**src/rtl/cbus_arb_pkg.sv**
```systemverilog
// rtl/cbus_arb_pkg.sv - cbus request/response types and arbiter FSM state
package cbus_arb_pkg;

  typedef struct packed {
    logic        valid;
    logic        is_write;
    logic [31:0] addr;
    logic [2:0]  size;
    logic [3:0]  strobe;
    logic [31:0] data;
    logic [3:0]  len;
  } cbus_req_t;

  typedef struct packed {
    logic        ready;
    logic        last;
    logic [31:0] data;
  } cbus_resp_t;

  localparam logic [3:0] MLEN1  = 4'd0;
  localparam logic [3:0] MLEN2  = 4'd1;
  localparam logic [3:0] MLEN4  = 4'd3;
  localparam logic [3:0] MLEN8  = 4'd7;
  localparam logic [3:0] MLEN16 = 4'd15;

  localparam int BEAT_W = 8;

  typedef enum logic {
    IDLE  = 1'b0,
    GRANT = 1'b1
  } arb_state_t;

endpackage

```
**src/rtl/cbus_arb_pick.sv**
```systemverilog
// rtl/cbus_arb_pick.sv - combinational winner select: lowest valid index at or
// above start, wrapping to the lowest valid index overall
module cbus_arb_pick #(
  parameter int NUM_REQ = 2,
  parameter int IDX_W   = $clog2(NUM_REQ)
) (
  input  logic [NUM_REQ-1:0] valid,
  input  logic [IDX_W-1:0]   start,
  output logic               any,
  output logic [IDX_W-1:0]   idx
);

  always_comb begin
    any = 1'b0;
    idx = '0;
    for (int i = NUM_REQ - 1; i >= 0; i--) begin
      if (valid[i]) begin
        any = 1'b1;
        idx = IDX_W'(i);
      end
    end
    // A candidate at or above start overrides the wrapped choice.
    for (int i = NUM_REQ - 1; i >= 0; i--) begin
      if (valid[i] && (IDX_W'(i) >= start)) begin
        idx = IDX_W'(i);
      end
    end
  end

endmodule

```
**src/rtl/cbus_arbiter.sv**
```systemverilog
// rtl/cbus_arbiter.sv - burst-granting cbus arbiter; CBUS_ARB_RR_EN selects
// round-robin, otherwise fixed lowest-index priority
module cbus_arbiter
  import cbus_arb_pkg::*;
#(
  parameter  int NUM_REQ = 2,
  localparam int IDX_W   = $clog2(NUM_REQ)
) (
  input  logic             clk,
  input  logic             reset,
  input  cbus_req_t        creqs  [NUM_REQ],
  output cbus_resp_t       cresps [NUM_REQ],
  output cbus_req_t        creq,
  input  cbus_resp_t       cresp,
  output logic             busy,
  output logic [IDX_W-1:0] owner,
  output logic             proto_err
);

  arb_state_t        state_q, state_d;
  logic [IDX_W-1:0]  owner_q, owner_d;
  logic [BEAT_W-1:0] beat_q, beat_d;
  logic              err_q, err_d;
  logic [IDX_W-1:0]  start;

  logic [NUM_REQ-1:0] valid_vec;
  logic               pick_any;
  logic [IDX_W-1:0]   pick_idx;
  logic [BEAT_W-1:0]  beat_inc;
  logic [BEAT_W-1:0]  beats_exp;

  for (genvar g = 0; g < NUM_REQ; g++) begin : g_valid
    assign valid_vec[g] = creqs[g].valid;
  end

  cbus_arb_pick #(.NUM_REQ(NUM_REQ), .IDX_W(IDX_W)) u_pick (
    .valid (valid_vec),
    .start (start),
    .any   (pick_any),
    .idx   (pick_idx)
  );

`ifdef CBUS_ARB_RR_EN
  logic [IDX_W-1:0] ptr_q, ptr_d;

  always_ff @(posedge clk or posedge reset) begin
    if (reset) ptr_q <= '0;
    else       ptr_q <= ptr_d;
  end

  always_comb begin
    ptr_d = ptr_q;
    if (state_q == IDLE && pick_any) begin
      ptr_d = (pick_idx == IDX_W'(NUM_REQ - 1)) ? '0 : pick_idx + IDX_W'(1);
    end
  end

  assign start = ptr_q;
`else
  assign start = '0;
`endif

  always_ff @(posedge clk or posedge reset) begin
    if (reset) begin
      state_q <= IDLE;
      owner_q <= '0;
      beat_q  <= '0;
      err_q   <= 1'b0;
    end else begin
      state_q <= state_d;
      owner_q <= owner_d;
      beat_q  <= beat_d;
      err_q   <= err_d;
    end
  end

  assign beat_inc  = beat_q + BEAT_W'(1);
  assign beats_exp = BEAT_W'(creqs[owner_q].len) + BEAT_W'(1);

  always_comb begin
    state_d = state_q;
    owner_d = owner_q;
    beat_d  = beat_q;
    err_d   = err_q;
    creq    = '0;
    busy    = 1'b0;
    case (state_q)
      IDLE: begin
        if (pick_any) begin
          owner_d = pick_idx;
          beat_d  = '0;
          state_d = GRANT;
        end
      end
      GRANT: begin
        busy = 1'b1;
        creq = creqs[owner_q];
        if (cresp.ready) begin
          beat_d = beat_inc;
          // Early last and a missing last both count as a length violation.
          if (cresp.last && beat_inc != beats_exp)  err_d = 1'b1;
          if (!cresp.last && beat_inc == beats_exp) err_d = 1'b1;
          if (cresp.last) state_d = IDLE;
        end
      end
      default: state_d = IDLE;
    endcase
  end

  always_comb begin
    for (int j = 0; j < NUM_REQ; j++) begin
      cresps[j] = (state_q == GRANT && owner_q == IDX_W'(j)) ? cresp : '0;
    end
  end

  assign owner     = owner_q;
  assign proto_err = err_q;

endmodule

```
**config.mk**
```make
export PLATFORM = ihp-sg13g2
export DESIGN_NAME = cbus_arbiter
export DESIGN_NICKNAME = d
export VERILOG_FILES = /design/src/rtl/cbus_arb_pkg.sv /design/src/rtl/cbus_arb_pick.sv /design/src/rtl/cbus_arbiter.sv
export SDC_FILE = /design/constraint.sdc
export NUM_CORES = 1
export LEC_CHECK = 0
export ABC_AREA = 1
export BUFFER_PORTS_ARGS = -buffer_cell sg13g2_buf_4
export CORE_MARGIN = 22
export CORE_UTILIZATION = 31
export CTS_CLUSTER_DIAMETER = 80
export CTS_CLUSTER_SIZE = 4
export DETAILED_ROUTE_END_ITERATION = 6
export MAX_ROUTING_LAYER = Metal4
export PLACE_DENSITY = 0.9
export SLEW_MARGIN = 20
export SYNTH_ARGS = -nofsm -noshare
export SYNTH_HDL_FRONTEND = slang
export SYNTH_SLANG_ARGS = --single-unit
```
**constraint.sdc**
```tcl
create_clock -name clk -period 1.25 [get_ports clk]
set_clock_uncertainty 0.15 [all_clocks]
set_input_delay 0.125 -clock clk [delete_from_list [all_inputs] [get_ports clk]]
set_output_delay 0.125 -clock clk [all_outputs]
set_load 0.02 [all_outputs]
```
**ihp-sg13g2_excerpts/config.mk**
```make
# Excerpt of ihp-sg13g2/config.mk
# A value set with ?= is a default, which the design's own settings replace.
export DONT_USE_CELLS += \
sg13g2_lgcp_1 \
sg13g2_sighold \
sg13g2_slgcp_1 \
sg13g2_dfrbp_2
export MIN_ROUTING_LAYER    ?= Metal2
export MAX_ROUTING_LAYER    ?= Metal5
```
**ihp-sg13g2_excerpts/tech.lef**
```lef
# Excerpt of ihp-sg13g2/lef/sg13g2_tech.lef
LAYER Metal2
  TYPE ROUTING ;
  DIRECTION VERTICAL ;
  PITCH 0.48 ;
  WIDTH 0.20 ;
END Metal2
LAYER Metal3
  TYPE ROUTING ;
  DIRECTION HORIZONTAL ;
  PITCH 0.42 ;
  WIDTH 0.20 ;
END Metal3
LAYER Metal4
  TYPE ROUTING ;
  DIRECTION VERTICAL ;
  PITCH 0.48 ;
  WIDTH 0.20 ;
END Metal4
LAYER Metal5
  TYPE ROUTING ;
  DIRECTION HORIZONTAL ;
  PITCH 0.42 ;
  WIDTH 0.20 ;
END Metal5
# Excerpt of ihp-sg13g2/lef/sg13g2_stdcell.lef
SITE CoreSite
  CLASS CORE ;
  SIZE 0.48 BY 3.78 ;
END CoreSite
```
**ihp-sg13g2_excerpts/setRC.tcl**
```tcl
# Excerpt of ihp-sg13g2/setRC.tcl
# kohm/um and pF/um, for estimates until the routed wires are extracted.
set_layer_rc -layer Metal2 -resistance 2.53519E-03 -capacitance 1.69121E-04
set_layer_rc -layer Metal3 -resistance 1.54329E-03 -capacitance 1.82832E-04
set_layer_rc -layer Metal4 -resistance 6.31424E-04 -capacitance 1.66454E-04
set_layer_rc -layer Metal5 -resistance 6.84051E-04 -capacitance 8.57431E-05
set_wire_rc -signal -resistance 2.07259E-03 -capacitance 1.73072E-04
set_wire_rc -clock -resistance 2.48603E-03 -capacitance 1.44812E-04
```
**ihp-sg13g2_excerpts/cells.lib**
```liberty
/* Excerpt of the cell library that the flow read, with its values unchanged. It holds, for a
   selection of cell families, the type with the most instances after synthesis. It also covers part
   of the worst setup path after synthesis. Delay tables are given for some arcs of that path, cut
   to the rows and columns near its slews and loads. Everything else is left out. */
/* ihp-sg13g2/lib/sg13g2_stdcell_typ_1p20V_25C.lib */
library (sg13g2_stdcell_typ_1p20V_25C) {
  delay_model : table_lookup;
  capacitive_load_unit (1,pf);
  leakage_power_unit : "1pW";
  time_unit : "1ns";
  voltage_unit : "1V";
  input_threshold_pct_fall : 50;
  input_threshold_pct_rise : 50;
  nom_temperature : 25;
  nom_voltage : 1.2;
  output_threshold_pct_fall : 50;
  output_threshold_pct_rise : 50;
  slew_lower_threshold_pct_fall : 20;
  slew_lower_threshold_pct_rise : 20;
  slew_upper_threshold_pct_fall : 80;
  slew_upper_threshold_pct_rise : 80;
  operating_conditions (sg13g2_stdcell_typ_1p20V_25C) {
    process : 1;
    temperature : 25;
    voltage : 1.2;
  }
  lu_table_template (TIMING_DELAY_7x7ds1) {
    variable_1 : input_net_transition;
    variable_2 : total_output_net_capacitance;
  }
  cell (sg13g2_buf_1) {
    area : 7.2576;
    pin (X) {
      direction : "output";
      function : "A";
      max_capacitance : 0.3;
      timing () {
        related_pin : "A";
        timing_sense : positive_unate;
        timing_type : combinational;
        cell_rise (TIMING_DELAY_7x7ds1) {
          index_1 ("0.0186, 0.0966, 0.174");
          index_2 ("0.001, 0.0234, 0.039");
          values ( \
            "0.0497009, 0.115315, 0.158891", \
            "0.0829743, 0.149228, 0.192875", \
            "0.103788, 0.170779, 0.214343" \
          );
        }
      }
    }
    pin (A) {
      direction : "input";
      capacitance : 0.00226339;
      rise_capacitance : 0.00229273;
      fall_capacitance : 0.00223405;
    }
  }
  cell (sg13g2_inv_1) {
    area : 5.4432;
    cell_leakage_power : 63.0032;
    pin (Y) {
      direction : "output";
      function : "!(A)";
      max_capacitance : 0.3;
    }
    pin (A) {
      direction : "input";
      capacitance : 0.00286745;
      rise_capacitance : 0.0029192;
      fall_capacitance : 0.00281571;
    }
  }
  cell (sg13g2_inv_2) {
    area : 7.2576;
    pin (Y) {
      direction : "output";
      function : "!(A)";
      max_capacitance : 0.6;
      timing () {
        related_pin : "A";
        timing_sense : negative_unate;
        timing_type : combinational;
        cell_fall (TIMING_DELAY_7x7ds1) {
          index_1 ("0.174, 0.3294, 0.6408");
          index_2 ("0.001, 0.0468");
          values ( \
            "0.0429622, 0.15119", \
            "0.0539328, 0.201876", \
            "0.0687964, 0.27678" \
          );
        }
      }
    }
    pin (A) {
      direction : "input";
      capacitance : 0.00567488;
      rise_capacitance : 0.0057764;
      fall_capacitance : 0.00557335;
    }
  }
  cell (sg13g2_nand2_1) {
    area : 7.2576;
    cell_leakage_power : 81.2456;
    pin (Y) {
      direction : "output";
      function : "!(A*B)";
      max_capacitance : 0.3;
      timing () {
        related_pin : "A";
        timing_sense : negative_unate;
        timing_type : combinational;
        cell_rise (TIMING_DELAY_7x7ds1) {
          index_1 ("0.0186, 0.0966");
          index_2 ("0.001, 0.0234");
          values ( \
            "0.022718, 0.0868603", \
            "0.0437056, 0.129513" \
          );
        }
      }
    }
    pin (A) {
      direction : "input";
      capacitance : 0.00288593;
      rise_capacitance : 0.00292764;
      fall_capacitance : 0.00284422;
    }
    pin (B) {
      direction : "input";
      capacitance : 0.00297812;
      rise_capacitance : 0.00309603;
      fall_capacitance : 0.0028602;
    }
  }
  cell (sg13g2_nor2_1) {
    area : 7.2576;
    cell_leakage_power : 82.9235;
    pin (Y) {
      direction : "output";
      function : "!(A+B)";
      max_capacitance : 0.3;
    }
    pin (A) {
      direction : "input";
      capacitance : 0.00304068;
      rise_capacitance : 0.00301218;
      fall_capacitance : 0.00306918;
    }
    pin (B) {
      direction : "input";
      capacitance : 0.00291906;
      rise_capacitance : 0.00299277;
      fall_capacitance : 0.00284534;
    }
  }
  cell (sg13g2_o21ai_1) {
    area : 9.072;
    cell_leakage_power : 126.64;
    pin (Y) {
      direction : "output";
      function : "!((A1+A2)*B1)";
      max_capacitance : 0.3;
      timing () {
        related_pin : "A2";
        timing_sense : negative_unate;
        timing_type : combinational;
        cell_fall (TIMING_DELAY_7x7ds1) {
          index_1 ("0.0186, 0.0966, 0.174");
          index_2 ("0.001, 0.0234");
          values ( \
            "0.0393224, 0.133673", \
            "0.0625656, 0.168741", \
            "0.0752713, 0.197652" \
          );
        }
      }
    }
    pin (A1) {
      direction : "input";
      capacitance : 0.00337155;
      rise_capacitance : 0.00346418;
      fall_capacitance : 0.00327892;
    }
    pin (A2) {
      direction : "input";
      capacitance : 0.0033406;
      rise_capacitance : 0.00352754;
      fall_capacitance : 0.00315366;
    }
    pin (B1) {
      direction : "input";
      capacitance : 0.00320963;
      rise_capacitance : 0.00329962;
      fall_capacitance : 0.00311964;
    }
  }
}
```
== Word level (Yosys, flattened, before mapping) ==
Index checks and enable logic that the tools add are counted.

* $add $sub $neg: 2
* Multipliers: 0
* Div/mod/pow operators: 0
* Magnitude comparators: 1
* Eq/ne operators: 4
* Shift operators: 0
* Muxes and demuxes: 19
* Bitwise operators: 3
* Reductions and logical operators: 9

{| class="wikitable"
|+ Operators by type and width
! operator !! number
|-
| $mux W77 || 4
|-
| $mux W34 || 2
|-
| $mux W8 || 2
|-
| $pmux W8 S2 || 1
|-
| $mux W1 || 9
|-
| $add A8 B1 Y8 const B || 1
|-
| $eq A8 B5 Y1 || 1
|-
| $ne A8 B5 Y1 || 1
|-
| $add A4 B1 Y5 const B || 1
|-
| $logic_and A1 B1 Y1 || 4
|-
| $ne A2 B2 Y1 const B || 2
|-
| $reduce_and A2 Y1 || 2
|-
| $reduce_and A3 Y1 || 1
|-
| $ge A2 B2 Y1 const B || 1
|-
| $not A1 Y1 || 2
|-
| $not A1 Y2 || 1
|-
| $pmux W1 S2 || 1
|-
| $reduce_bool A2 Y1 || 1
|-
| $logic_not A1 Y1 || 1
|}

* Bits in registers: 11
* Bits in latches: 0
* Bits in writable memories: 0
* Memory bits (read-only): 0
* Input bits: 190
* Output and inout port bits: 148
* Memories kept: 0

== Logic depth before layout (Yosys ltp) ==
* Word-level depth: 9
* Mapped depth: 13
* Mapped depth without buffers: 13

== By module ==
Synthesis repeated with hierarchy kept, for this count alone.

* Cell total of the unflattened synthesis: 461
* Area, all modules: 3,864.6 um2

{| class="wikitable"
|+ Modules (own cells, without submodules)
! module !! instances !! cells an instance !! area an instance (um2)
|-
| cbus_arbiter || 1 || 457 || 3,822.9
|-
| cbus_arb_pick || 1 || 4 || 41.7
|}

== Worst setup path after synthesis ==
Ideal clock, no wire load.

* Path kind: register to output
* Start point: register owner_q, in the netlist owner
* End point: output creq[69] (netlist name)
* Data arrival time: 1.022 ns
* Path slack: -0.047 ns
* Cell stages (with the launch flop): 7
* Path buffers: 3
* Cell sequence: dfrbpq_1 inv_2 nand2_1 buf_1 buf_1 buf_1 o21ai_1

{| class="wikitable"
|+ RTL lines
! item !! line !! source
|-
| from (decl) || cbus_arbiter.sv:21 || <nowiki>logic [IDX_W-1:0] owner_q, owner_d;</nowiki>
|-
| from (signal assigned) || cbus_arbiter.sv:71 || <nowiki>owner_q <= owner_d;</nowiki>
|-
| to (decl) || cbus_arbiter.sv:13 || <nowiki>output cbus_req_t creq,</nowiki>
|}

== Cells and area after synthesis, for the excerpt's cell types ==
{| class="wikitable"
|+ Cells by type
! library cell !! number !! total area (um2)
|-
| inv_1 || 120 || 653.2
|-
| nand2_1 || 110 || 798.3
|-
| o21ai_1 || 80 || 725.8
|-
| nor2_1 || 79 || 573.4
|-
| buf_1 || 23 || 166.9
|-
| inv_2 || 2 || 14.5
|-
| other types (11) || 41 || 878.1
|-
| all cells || 455 || 3,810.2
|}

== Worst setup path after synthesis, arc by arc ==
Ideal clock, no wire load.

* Path kind: register to output
* Launch clock arrival: 0.0000 ns

{| class="wikitable"
|+ Arc by arc
! library cell !! arc !! edge in and out !! input transition (ns) !! fanout !! output load (pF) !! arc delay (ns) !! arrival at the output (ns)
|-
| dfrbpq_1 || CLK to Q || rise to rise || 0.0000 || 9 || 0.0468 || 0.2774 || 0.2774
|-
| inv_2 || A to Y || rise to fall || 0.1968 || 6 || 0.0174 || 0.0853 || 0.3627
|-
| nand2_1 || A to Y || fall to rise || 0.0620 || 1 || 0.0023 || 0.0388 || 0.4015
|-
| buf_1 || A to X || rise to rise || 0.0430 || 7 || 0.0160 || 0.1044 || 0.5058
|-
| buf_1 || A to X || rise to rise || 0.0749 || 10 || 0.0303 || 0.1592 || 0.6650
|-
| buf_1 || A to X || rise to rise || 0.1318 || 10 || 0.0337 || 0.1878 || 0.8528
|-
| o21ai_1 || A2 to Y || rise to fall || 0.1456 || 1 || 0.0200 || 0.1694 || 1.0222
|}

* Data arrival time: 1.0222 ns
* Required time: 0.9750 ns
* Path slack: -0.0472 ns

==> results.md <==
* Synth area leader: nand2_1
* CORE AREA at about 12000 µm²
* Post-layout min period at 1.43 ns
* Chip width at around 150 µm
* Crit-path leading delay family: buffers and inverters
* Outcome: finished, violations left
* Pins over their fanout limit at 0
* Flop2flop setup slack at -0.16 ns
* Die Height at ~150 µm
* Max frequency at between 0.7 and 0.8 GHz
* Buf/Inv on CP at 4
* Finished Layout Cells at approximately 860
* Final core area utilization at roughly 90%
* Share of post-route cells with drive strength above 1 at roughly 55%
* Final Hold Violating Endpoints at 0
* Vias post-DR at 4677
* CTS tree: built
* Clock buffer depth at 2
* Area fraction of the dominant cell type after synthesis at between 20% and 30%
* Max cap viols at 0
* Worst min path class: in2reg
* # Taps at 0
* Vias/cell at 5.47
* Routed wire length at 29200 µm
* Clk root buf: buf_4
* FILL cells at 347
* Synthesis Warnings at 1
* Failing checks: negative setup slack
* Final setup fails at ~130
* DRC at 0
* Placed cells at between 800 and 900
* CP arrival at 1.15 ns
* Initial antenna violation count at 0
* Nets at ~1000
* CP cell instances: buf_2, nand2_2, inv_4, buf_2, nand2_1, o21ai_1, buf_4
* Count leader, synth: inv_1
* Top Ports at 338
* Area Overhead vs Synth at 180%
* Worst setup margin at -0.176 ns
* Number of global-route vias before repair at approximately 4300
* GPL Wtd Cong at 0.859
* Slew @ Worst Pin at approximately 0.19 ns
* CP max stage delay at ~0.23 ns
* WL/cell at between 30 and 40 µm
* Crit start category: register
* Netlist cell types at 17
* TritonCTS Sinks at 11
* Seq/Total Area, Yosys at between 10% and 20%
* FF+latch count, synth at 11
* Routed wl Metal4 at around 2700 µm
* Worst rel slew slack at between 90 and 100%
* Synthesized area at 3810 µm²
* Syn avg cell area at between 8 and 9 µm²
* Syn nets at between 600 and 700
* Worst VDD drop at 0.00508 V
* Ys flop type: dfrbpq_1
* Critical-path top delay cell: dfrbpq_2
* Metal2 wire length at between 10000 and 15000 µm
* N_diodes at 0
* Gr ovfl total at 0
* Most frequent CP cell: buf_2
* Final antenna-violating net count at 0
* CP Capture Type: output port
* Leakage power at between 200 and 300 nW
* TritonCTS Buffers at 3
* HPWL Detailed at between 20000 and 25000 µm
* RSZ-0062 raised after global routing: true
* Cells after Synth at around 460
* DRC violation total after the first TritonRoute iteration at 450
* Most frequent cells after synthesis: inv_1 (120), nand2_1 (110), o21ai_1 (80)
* Setup WS pre-CTS at -0.0836 ns
* Pwr/cell area at 442 nW/µm²
* CTS HTree Levels at 1
* CP max FO at 7
* Fin. max-slew vios at 0
* WL Metal3 at ~14000 µm
* WS Path Type: reg2out
* Min Hold Slack at 0.0579 ns
* Area contributors post-synth: nand2_1 (21%), o21ai_1 (19%), inv_1 (17%)
* Row Count at 29
* Skew-Pair Late Insertion Delay at approximately 0.17 ns
* Worst Path Required at approximately 1 ns
* PortBufs at about 340
* Tcrit/Tclk final at 114%
* First-pass GRT wire length at about 38000 µm
* Die ar. at 24000 µm²
* Starting Density at 31.5%
* Pre-antenna DRT Iters at 5
* Largest net degree at the start of global routing at 9
* Clock slew at the register clock pins of the worst setup and hold paths at approximately 0.04 ns
* Total GRT Usage at 20.5%
-- power by group --
part	internal [mW]	total (mW)	switching, mW
clock network	0.0907	0.170	0.0790
registers	0.575	0.613	0.0379
logic	2.08	3.94	1.85
-- worst reg2reg max path: cells and delay by family (launching register included) --
| family | cells | stage delay, ns |
|---|---|---|
| xor gates and xnor gates | 1 | 0.13 |
| and+or+nand+nor | 9 | 0.70 |
| DFF | 1 | 0.19 |
| buffers and inverters | 1 | 0.12 |
-- area by class of cell --
cell class              count  area (µm²)  area share (%)
inverters                 122         684            6.40
clock buffers               3        43.5           0.408
clock inverters             1        5.44          0.0510
repair buffers            419        6730            63.0
flip-flops and latches     11         541            5.06
multi-input cells         299        2680            25.1
-- repair_timing --
| action | CTS | global route |
|---|---|---|
| gates cloned | 0 | 0 |
| hold buffers | 2 | 0 |
| endpoints found under the setup margin | 117 | 147 |
| setup buffers | 14 | 9 |
| gates resized for setup | 146 | 67 |
| pin swaps | 21 | 21 |
| hold endpoints to repair | 1 | 0 |
-- metal layers --
| layer | global-route usage (%) | vias to the layer above | part of all wire [%] |
|---|---|---|---|
| Metal2 | 36.1 | 2210 | 44 |
| Metal5 | - | - | 0 |
| Metal3 | 23.5 | 331 | 47 |
| Metal1 | - | 2136 | - |
| Metal4 | 1.00 | 0 | 9.1 |
-- cells by family after synthesis --
kind of cell / after synthesis / synth area share (%)
AND/OR/NAND/NOR: 204 / 40.0
XOR/XNOR: 9 / 3.43
buffers and inverters: 145 / 21.9
flip-flops: 11 / 14.1
AO/OA/AOI/OAI: 86 / 20.5
-- state kept, by name, indices dropped and copies added, names as in the netlist --
name and count:
beat_q 8, owner 1, proto_err 1, state_q 1
-- placed cells by master, fill, tap and decap left out, types with 2 or more instances in the layout --
cell type	n
buf_4	311
inv_1	118
nand2_1	93
o21ai_1	80
buf_8	56
nor2_2	51
nor2_1	32
buf_1	28
nand2_2	18
buf_16	13
buf_2	12
dfrbpq_1	10
xnor2_1	8
nand3_1	6
a21oi_1	5
inv_4	3
inv_2	2
nor3_2	2
dlygate4sd3_1	2
-- stage by stage --
step	total power, mW	area [µm²]	TNS [ns]
finish	4.72	10700	-10.70
global route	4.92	10700	-19.71
CTS	4.33	10200	-6.04
detailed placement	3.49	9000	-1.54
global placement	3.41	9000	-0.0341
floorplan	1.86	3810	0
-- worst paths after layout --
kind,start,cells past startpoint,end
min in group asynchronous,reset,2,owner
worst min-delay path,cresp[32],4,proto_err
worst max register to register,beat_q[1],11,proto_err
max in group asynchronous,reset,3,beat_q[4]
worst max-delay path,owner,7,creq[69]
worst min register to register,proto_err,2,proto_err
No activity file was read; power rests on OpenSTA's default activity.
